===== config.mk =====
export PLATFORM = ihp-sg13g2
export DESIGN_NAME = serial_frame_tx
export DESIGN_NICKNAME = d
export VERILOG_FILES = /design/src/rtl/serial_frame_tx.sv
export SDC_FILE = /design/constraint.sdc
export NUM_CORES = 1
export LEC_CHECK = 0
export ABC_AREA = 1
export ABC_CLOCK_PERIOD_IN_PS = 850
export BUFFER_PORTS_ARGS = -buffer_cell sg13g2_buf_2
export CORE_UTILIZATION = 30
export CTS_CLUSTER_DIAMETER = 100
export CTS_CLUSTER_SIZE = 5
export DETAILED_ROUTE_END_ITERATION = 10
export SETUP_SLACK_MARGIN = 0.4
export SLEW_MARGIN = 10
export SYNTH_ARGS = -nofsm -noshare
export SYNTH_HDL_FRONTEND = slang
export SYNTH_SLANG_ARGS = --single-unit

===== constraint.sdc =====
create_clock -name Clock -period 0.85 [get_ports Clock]
set_input_delay 0.0425 -clock Clock [delete_from_list [all_inputs] [get_ports Clock]]
set_output_delay 0.0425 -clock Clock [all_outputs]
set_load 0.01 [all_outputs]

===== src/rtl/serial_frame_tx.sv =====
// Serial frame transmitter: start bit, LSB-first data, optional even parity, stop bit(s).
// Every output comes from a flop, so the line and the status flags only move on a clock edge
// or on reset.
module serial_frame_tx #(
  parameter int unsigned WIDTH        = 8,
  parameter int unsigned CLKS_PER_BIT = 4,
  parameter int unsigned PARITY_EN    = 1,
  parameter int unsigned STOP_BITS    = 1
) (
  input  logic             Clock,
  input  logic             Reset,
  input  logic [WIDTH-1:0] D,
  input  logic             Load,
  output logic             Ready,
  output logic             Q,
  output logic             Busy,
  output logic             Done
);

  localparam int unsigned CntW = (CLKS_PER_BIT > 1) ? $clog2(CLKS_PER_BIT) : 1;

  typedef enum logic [2:0] {StIdle, StStart, StData, StParity, StStop} state_e;

  state_e            state_q, state_d;
  logic [CntW-1:0]   cyc_q, cyc_d;
  logic [4:0]        bit_q, bit_d;
  logic [WIDTH-1:0]  shift_q, shift_d;
  logic              parity_q, parity_d;
  logic              q_q, q_d;
  logic              ready_q, ready_d;
  logic              busy_q, busy_d;
  logic              done_q, done_d;
  logic              bit_end;

  // State and output registers; reset forces the line idle immediately.
  always_ff @(posedge Clock or posedge Reset) begin
    if (Reset) begin
      state_q  <= StIdle;
      cyc_q    <= '0;
      bit_q    <= '0;
      shift_q  <= '0;
      parity_q <= 1'b0;
      q_q      <= 1'b1;
      ready_q  <= 1'b1;
      busy_q   <= 1'b0;
      done_q   <= 1'b0;
    end else begin
      state_q  <= state_d;
      cyc_q    <= cyc_d;
      bit_q    <= bit_d;
      shift_q  <= shift_d;
      parity_q <= parity_d;
      q_q      <= q_d;
      ready_q  <= ready_d;
      busy_q   <= busy_d;
      done_q   <= done_d;
    end
  end

  // Next-state logic; q_d is the line value for the cycle after the coming edge.
  always_comb begin
    state_d  = state_q;
    cyc_d    = '0;
    bit_d    = bit_q;
    shift_d  = shift_q;
    parity_d = parity_q;
    q_d      = q_q;
    ready_d  = ready_q;
    busy_d   = busy_q;
    done_d   = 1'b0;
    bit_end  = (cyc_q == CntW'(CLKS_PER_BIT - 1));

    if (state_q != StIdle) begin
      cyc_d = bit_end ? '0 : cyc_q + CntW'(1);
    end

    unique case (state_q)
      StIdle: begin
        if (Load && ready_q) begin
          shift_d  = D;
          parity_d = ^D;
          state_d  = StStart;
          q_d      = 1'b0;
          ready_d  = 1'b0;
          busy_d   = 1'b1;
          bit_d    = '0;
        end
      end
      StStart: begin
        if (bit_end) begin
          state_d = StData;
          q_d     = shift_q[0];
          bit_d   = '0;
        end
      end
      StData: begin
        if (bit_end) begin
          shift_d = shift_q >> 1;
          if (bit_q == 5'(WIDTH - 1)) begin
            bit_d = '0;
            if (PARITY_EN != 0) begin
              state_d = StParity;
              q_d     = parity_q;
            end else begin
              state_d = StStop;
              q_d     = 1'b1;
            end
          end else begin
            bit_d = bit_q + 5'd1;
            q_d   = shift_d[0];
          end
        end
      end
      StParity: begin
        if (bit_end) begin
          state_d = StStop;
          q_d     = 1'b1;
          bit_d   = '0;
        end
      end
      StStop: begin
        if (bit_end) begin
          if (bit_q == 5'(STOP_BITS - 1)) begin
            state_d = StIdle;
            ready_d = 1'b1;
            busy_d  = 1'b0;
            done_d  = 1'b1;
            q_d     = 1'b1;
            bit_d   = '0;
          end else begin
            bit_d = bit_q + 5'd1;
          end
        end
      end
      default: begin
        state_d = StIdle;
      end
    endcase
  end

  assign Ready = ready_q;
  assign Q     = q_q;
  assign Busy  = busy_q;
  assign Done  = done_q;

endmodule

==> results of run 1 <==
==> path summary, 6_finish.rpt <==
check	start	to	slack, ns	cells past startpoint
min in group asynchronous	Reset	state_q[0]	0.21	3
setup / recovery	state_q[2]	state_q[0]	-0.11	8
hold reg to reg	shift_q[3]	shift_q[3]	0.31	2
setup reg to reg	state_q[2]	state_q[0]	-0.11	8
hold / removal	D[7]	shift_q[7]	0.02	3
max in group asynchronous	Reset	shift_q[4]	0.52	3
==> power breakdown <==
group	switching (mW)	internal, mW
clock	0.237	0.221
sequential	0	1.43
combinational	0.0399	0.0303
==> final cells by class <==
type	count	area, sq um
clock buffers	5	72.58
clock inverters	1	5.443
fillers	496	4502
inverters	24	143.3
multi-input cells	123	1168
flip-flops and latches	23	1138
repair buffers	81	691.3
==> layer usage <==
layer	global-route usage [%]	wire (um)	vias to the layer above
Metal2	10.55	2333	556
Metal5	0	0	-
Metal1	-	-	736
Metal3	6.862	1921	18
Metal4	0	89	0
==> registers in the layout (all words and copies together), names as in the netlist <==
signal	flops
Busy	1
Done	1
Q	1
Ready	1
bit_q	5
cyc_q	2
parity_q	1
shift_q	8
state_q	3
==> through the flow <==
| stage | power [mW] | hold slack [ns] |
|---|---|---|
| floorplan | 1.480 | 0.1419 |
| global placement | 1.510 | 0.2231 |
| detailed placement | 1.513 | 0.2212 |
| CTS | 1.967 | 0.01465 |
| global route | 2.025 | 0.01995 |
| finish | 1.957 | 0.02196 |
==> timing repair <==
action,in CTS,in global routing
setup endpoints to repair,27,27
pin swaps,17,11
resized for setup,19,16
hold buffers,0,0
setup buffers,11,7
==> critical path: stages, from the launching register on <==
cell and delay [ns]:
dfrbpq_2 0.20, nor2_2 0.14, inv_4 0.06, nand2_2 0.04
nor2_2 0.05, nor2_2 0.11, buf_1 0.10, nand4_1 0.09
nand2_1 0.05
==> Yosys cell counts (all sizes together) <==
library cell,n,share of area [%]
nor2,14,4.7
o21ai,23,8.7
nor3,5,2.2
xor2,1,0.61
nand2,50,15
buf,3,2.3
xnor2,7,4.2
nor2b,4,1.7
dfrbpq,23,47
and2,1,0.38
or2,1,0.38
a21oi,6,2.3
nand4,4,1.8
nand3,7,2.7
inv,24,5.7
==> cells by family after synthesis <==
group                     after synthesis  synth area share, %
buffers and inverters                  27                8.030
xor gates and xnor gates                8                4.848
AOI/OAI and AO/OA                      29                10.98
DFF                                    23                47.05
and+or+nand+nor                        86                29.09
==> results_dict.tcl, run 1 <==
set metrics [dict create \
    status "finished, violations left" \
    violations "negative setup slack" \
    final_cell_mix "54 x buf_1, 38 x nand2_1, 23 x o21ai_1" \
    hpwlAfterDp_mm 3.298 \
    clkSlewWorstSetupHoldPaths_ns 0.05 \
    wirelength_mm 4.344 \
    setup_slack_ns -0.1076 \
    grt_use_total_pct 4.239 \
    pre_cts_slack_ns -0.1205 \
    final_common_cell "buf_1" \
    power.density_mw_per_mm2 608.0 \
    std_cell_rows 23 \
    drv_slew 0 \
    dpl_cell_area_sq_mm 0.002867 \
    grt.overflow.total 0 \
    critPathCaptureType "flip-flop" \
    nNetsFinal 269 \
    fp.dieH_um 124.4 \
    max-vdd-ir-drop_uv 6210 \
    worstSetupStartpointType "flip-flop" \
    synth_seq_cells 23 \
    p_leak_nw 296.2 \
    setup_viol_count_final 21 \
    final_area_sq_mm 0.003219 \
    num_vias 1310 \
    n_tap_cell 0 \
    synth_fp_nets 184 \
    period_needed_ns 0.9576 \
    ant_nets 0 \
    drcViolationCount 0 \
    vias_per_cell 5.097 \
    start_util_pct 31.02 \
    grt_pass1_vias 1337 \
    crit_arrival_ns 1.03 \
    fin_setup_tns_ns -1.714 \
    cts_root_buffer "buf_4" \
    cts_max_level 2 \
    antenna_found_initial 0 \
    drtIter0Drc 53 \
    grt_max_degree 9 \
    path_class "reg2reg" \
    routabilityCongestion 0.4787 \
    drtPass1Iterations 4 \
    yosysSeqAreaShare_pct 47.05 \
    postLayoutCoreUtil_pct 41.69 \
    die_area_sq_mm 0.01546 \
    max_freq_mhz 1044 \
    final_cells 257 \
    crit_path_max_fanout 5 \
    clock_path_buffers 2 \
    dpl.cell_count 233 \
    rsz0062_at_grt "true" \
    drv_fanout 0 \
    required_ns 0.93 \
    cts_sinks 23 \
    syn_area_per_cell_sq_um 13.84 \
    slew-limit-headroom_pct 90.82 \
    hold_violations 0 \
    skew_ns 0.004189 \
    ys_types 21 \
    io_pins 15 \
    postSynthCellCount 173 \
    cts_tree "done" \
    wl_per_cell_um 16.90 \
    drive_above_1_share_pct 27.63 \
    synth_area_sq_mm 0.002395 \
    fp.dieW_um 124.4 \
    fin_crit_sh_pct 112.7 \
    grt_pass1_wl_mm 7.408 \
    tightest_slew_ns 0.2302 \
    numPortBuffers 14 \
    syn_to_final_growth_pct 34.39 \
    yosysWarnings 1 \
    clock_latency_ns 0.19 \
    drv_cap 0 \
    hold_class "in2reg" \
    antenna_cells 0 \
    core_area_sq_mm 0.007720 \
    numCtsBuffers 5 \
]
(Power assumes the default switching activity.)
==> inputs of run 2 (changes only) <==
--- a/config.mk
+++ b/config.mk
@@ -8,10 +8,11 @@
 export ABC_AREA = 1
 export ABC_CLOCK_PERIOD_IN_PS = 850
 export BUFFER_PORTS_ARGS = -buffer_cell sg13g2_buf_2
-export CORE_UTILIZATION = 30
+export CORE_UTILIZATION = 52
 export CTS_CLUSTER_DIAMETER = 100
 export CTS_CLUSTER_SIZE = 5
 export DETAILED_ROUTE_END_ITERATION = 10
+export PLACE_DENSITY = 0.76
 export SETUP_SLACK_MARGIN = 0.4
 export SLEW_MARGIN = 10
 export SYNTH_ARGS = -nofsm -noshare
==> run 2 against run 1 <==
Global-route usage is 2.5 points higher. Sequential share of layout area is 1.3 points higher. The flow still finishes with violations (negative setup slack). First-iteration DRC count grew to 2.5 times the previous value. Register-to-register slack worse by 0.02 ns. Non-clock buffer count is 12 lower. Fmax is 2.3% lower. Via count is 5.2% higher. Count of clock-buffer cells in the layout is 1 higher. Worst hold slack worse by 0.014 ns. Routed wire length is 13% higher. Cell area is 3.2% lower. Critical path type unchanged.
==> results_dict.tcl, run 2 (same netlist as run 1, synthesis figures left out) <==
set metrics [dict create \
    clkSlewWorstSetupHoldPaths_ns 0.08 \
    ant_nets 0 \
    start_util_pct 55.46 \
    rsz0062_at_grt "true" \
    setup_slack_ns -0.1298 \
    hold_violations 0 \
    path_class "reg2reg" \
    drt-metal2-wl_mm 2.608 \
    wl_per_cell_um 20.00 \
    hpwlAfterDp_mm 3.483 \
    fp.dieW_um 102.9 \
    drv_cap 0 \
    drv_fanout 0 \
    cts_max_level 2 \
    metal3_wirelength_mm 1.711 \
    fp.dieH_um 102.9 \
    violations "negative setup slack" \
    hold_class "in2reg" \
    num_vias 1378 \
    n_tap_cell 0 \
    nNetsFinal 257 \
    grt_pass1_vias 1307 \
    p_leak_nw 95.89 \
    grt_pass1_wl_mm 7.862 \
    holdWs_ns 0.008205 \
    drtPass1Iterations 4 \
    drv_slew 0 \
    clock_latency_ns 0.20 \
    antenna_found_initial 0 \
    status "finished, violations left" \
    ctsHoldBuffers 0 \
    tightest_slew_ns 0.1915 \
    fin_crit_sh_pct 115.3 \
    clock_path_buffers 2 \
    postLayoutCoreUtil_pct 72.14 \
    skew_ns 0.01452 \
    crit_path_max_fanout 4 \
    dpl_cell_area_sq_mm 0.002805 \
    wl_metal4_um 588 \
    reg_top3 "shift_q (8), bit_q (5), state_q (3)" \
    largest_reg_flops 8 \
    syn_to_final_growth_pct 30.08 \
    top_register "shift_q" \
    grt.metal2_usage_pct 19.79 \
    grt_max_degree 9 \
    critPathCaptureType "flip-flop" \
    wirelength_mm 4.919 \
    max_freq_mhz 1021 \
    final_area_sq_mm 0.003115 \
    core_area_sq_mm 0.004318 \
    required_ns 0.93 \
    metal4_usage_pct 0.2768 \
    routabilityCongestion 0.4707 \
    drive_above_1_share_pct 28.46 \
    drcViolationCount 0 \
    cts_tree "done" \
    std_cell_rows 17 \
    period_needed_ns 0.9798 \
    antenna_cells 0 \
    final_cell_mix "44 x buf_1, 40 x nand2_1, 26 x buf_2" \
    r2r_slack_ns -0.13 \
    numPortBuffers 14 \
    use_metal3_pct 8.390 \
    drtIter0Drc 134 \
    grt_use_total_pct 6.708 \
    crit_arrival_ns 1.05 \
    io_pins 15 \
    vias_per_cell 5.602 \
    slew-limit-headroom_pct 92.36 \
    die_area_sq_mm 0.01058 \
    numCtsBuffers 5 \
    power.density_mw_per_mm2 593.2 \
    cts_root_buffer "buf_2" \
    cts_sinks 23 \
    grt_busiest_layer "Metal2" \
    setup_viol_count_final 21 \
    grt.overflow.total 0 \
    final_common_cell "buf_1" \
    max-vdd-ir-drop_uv 4794 \
    worstSetupStartpointType "flip-flop" \
]
==> run 2: worst max-delay path, stage by stage, from the launching register on <==
cell and delay [ns]:
dfrbpq_2 0.22, inv_1 0.06, buf_1 0.11, nand2_1 0.08, a21oi_1 0.05, nor2_1 0.09
nor2b_1 0.15, nand2_1 0.07, nand2_1 0.04
==> run 2: cell type report <==
type | count | area, sq um
flip-flops and latches | 23 | 1141
fillers | 203 | 1203
inverters | 24 | 141.5
multi-input cells | 123 | 1163
clock inverters | 1 | 5.443
clock buffers | 6 | 52.62
repair buffers | 69 | 611.5
==> run 2: final timing paths <==
check                      depth (start not counted)       start         end
setup / recovery                                   8  state_q[2]           Q
hold / removal                                     3        D[7]  shift_q[7]
setup reg to reg                                   8  state_q[2]           Q
hold reg to reg                                    2  shift_q[3]  shift_q[3]
max in group asynchronous                          3       Reset        Done
min in group asynchronous                          2       Reset        Busy
==> run 2: stage by stage <==
stage	total power [mW]	TNS, ns	instances	worst slack (ns)
4_1_cts	1.855	-1.477	238	-0.09563
3_5_place_dp	1.514	-1.673	224	-0.1502
6_report	1.848	-2.113	246	-0.1298
5_1_grt	1.905	-4.285	246	-0.2384
3_3_place_gp	1.511	-1.086	224	-0.08635
2_1_floorplan	1.480	-0.3933	173	-0.06109
==> run 2: report_power, final <==
part,switching (mW),internal [mW]
clock network,0.225,0.134
registers,0,1.42
logic,0.0363,0.0307
total,0.261,1.59
==> run 2: metal layers <==
metal	share of wire [%]	vias up
Metal1	-	714
Metal5	0.22	-
Metal4	12	2
Metal2	53	583
Metal3	35	79
==> run 2: repair_timing <==
item                       CTS  global route
setup endpoints to repair   27            27
pin swaps                    9            10
setup buffers                7             8
hold endpoints to repair     0             1
resized for setup           21            11
cloned                       0             0
==> inputs of run 3 (changes only) <==
==> constraint.sdc (replaced) <==
create_clock -name Clock -period 0.85 [get_ports Clock]
set_input_delay 0.0425 -clock Clock [delete_from_list [all_inputs] [get_ports Clock]]
set_output_delay 0.0425 -clock Clock [all_outputs]
set_load 0.02 [all_outputs]
==> run 3 against run 2 <==
The run still ends with negative setup slack unresolved. Via count is 7.0% higher. Count of clock-buffer cells in the layout increased by 1. Clock power is 6.1% higher. Worst hold slack improved by 0.0025 ns. Register-to-register slack got worse by 0.04 ns. Fmax is 4.3% lower. Sequential share of layout area down 1.8 points. Sequential cell count is the same. Largest cell class unchanged.
==> results_dict.tcl, run 3 (same netlist as run 1, synthesis figures left out) <==
set metrics [dict create \
    required_ns 0.94 \
    skew_ns 0.008163 \
    critPathCaptureType "flip-flop" \
    io_pins 15 \
    reg_top3 "shift_q (8), bit_q (5), state_q (3)" \
    multiInputGateArea_sq_mm 0.001208 \
    clkSlewWorstSetupHoldPaths_ns 0.07 \
    crit_path_cell_trace "nor2_2, nand3_1, nand2_2, buf_1, nor2_2, nand2_2, nor2_2, a21oi_2" \
    status "finished, violations left" \
    p_total_mw 1.876 \
    vias_per_cell 5.758 \
    crit_path_max_fanout 5 \
    grt.overflow.total 0 \
    grt_pass1_vias 1352 \
    cpMaxStageDelayCell "dfrbpq_2" \
    wl_per_cell_um 20.50 \
    postLayoutCoreUtil_pct 75.97 \
    hpwlAfterDp_mm 3.522 \
    numCtsBuffers 5 \
    clock_path_buffers 2 \
    ant_nets 0 \
    slew-limit-headroom_pct 92.12 \
    max_freq_mhz 976.9 \
    setup_slack_ns -0.1736 \
    num_vias 1474 \
    hold_depth 3 \
    drv_cap 0 \
    p_leak_nw 86.00 \
    antenna_found_initial 0 \
    violations "negative setup slack" \
    period_needed_ns 1.024 \
    fillers 197 \
    reg2reg_depth 8 \
    fp.dieW_um 102.9 \
    drtPass1Iterations 4 \
    n_tap_cell 0 \
    hp-start "D[7]" \
    cts_root_buffer "buf_2" \
    std_cell_rows 17 \
    final_cells 256 \
    worstSetupStartpointType "flip-flop" \
    die_area_sq_mm 0.01058 \
    drtIter0Drc 172 \
    holdWs_ns 0.01075 \
    path_common_cell "nor2_2" \
    drive_above_1_share_pct 33.98 \
    nNetsFinal 266 \
    fp.dieH_um 102.9 \
    cts_sinks 23 \
    tightest_slew_ns 0.1975 \
    worstHoldEndpoint "shift_q[7]" \
    final_common_cell "buf_1" \
    reg2reg_to "state_q[1]" \
    path_delay_family "simple AND/OR/NAND/NOR gates" \
    final_cell_mix "51 x buf_1, 33 x nand2_1, 26 x buf_2" \
    pre_cts_slack_ns -0.1403 \
    numPortBuffers 14 \
    drv_slew 0 \
    clock_latency_ns 0.20 \
    seq_area_sq_mm 0.001143 \
    dpl.cell_count 226 \
    grt_max_degree 9 \
    syn_to_final_growth_pct 36.97 \
    largest_reg_flops 8 \
    hold_violations 0 \
    routabilityCongestion 0.4748 \
    cts_tree "done" \
    top_register "shift_q" \
    worst_r2r_startpoint "state_q[2]" \
    r2r_slack_ns -0.17 \
    core_area_sq_mm 0.004318 \
    wirelength_mm 5.249 \
    drv_fanout 0 \
    setup_viol_count_final 20 \
    cts_max_level 2 \
    path_class "reg2reg" \
    max-vdd-ir-drop_uv 7526 \
    fin_crit_sh_pct 120.4 \
    rsz0062_at_grt "true" \
    hold_class "in2reg" \
    start_util_pct 55.46 \
    max_stage_delay_ns 0.22 \
    grt_use_total_pct 6.925 \
    crit_buf_inv 1 \
    drcViolationCount 0 \
    antenna_cells 0 \
    power.density_mw_per_mm2 571.8 \
    grt_pass1_wl_mm 8.028 \
    crit_arrival_ns 1.11 \
]
[run 3: how the worst max path moves through the flow]
stage                     startpoint    endpoint  slack (ns)  depth (start not counted)
final                     state_q[2]  state_q[1]       -0.17                          8
after CTS                 state_q[0]  shift_q[1]       -0.11                          6
after global routing      state_q[2]    bit_q[2]       -0.23                          7
after detailed placement  state_q[1]  shift_q[4]       -0.14                          6
after floorplan           state_q[1]           Q       -0.06                          6
after global placement    state_q[2]  state_q[1]       -0.08                          8
[run 3: power breakdown]
group	total (mW)	internal, mW	switching (mW)
logic	0.0757	0.0315	0.0442
clock network	0.381	0.148	0.233
registers	1.42	1.42	0
total	1.88	1.60	0.277
[run 3: final cells by class]
type / instances / area share, %
Clock buffer: 7 / 1.825
Clock inverter: 1 / 0.1659
Inverter: 24 / 4.480
Multi-Input combinational cell: 123 / 36.84
Sequential cell: 23 / 34.85
Timing Repair Buffer: 78 / 21.85
[run 3: metal layers]
layer	wire (um)	GRT usage, %
Metal5	0	0
Metal4	368	0.2306
Metal3	1911	9.038
Metal2	2969	19.97
[run 3: tightest hold or removal path, cell delays in order]
cell     delay, ns
buf_2         0.07
nand2_2       0.03
o21ai_1       0.04
[run 3: per-stage QoR]
stage | instance area [sq um] | setup TNS, ns
after global placement | 2818 | -1.051
after detailed placement | 2818 | -1.828
after global routing | 3280 | -3.684
after floorplan | 2420 | -0.3932
after CTS | 3150 | -1.664
final | 3280 | -2.333
[run 3: what timing repair did]
item,CTS,global route
pin swaps,14,6
setup buffers,13,9
gates resized for setup,31,21
hold buffers,0,0
setup endpoints to repair,27,27
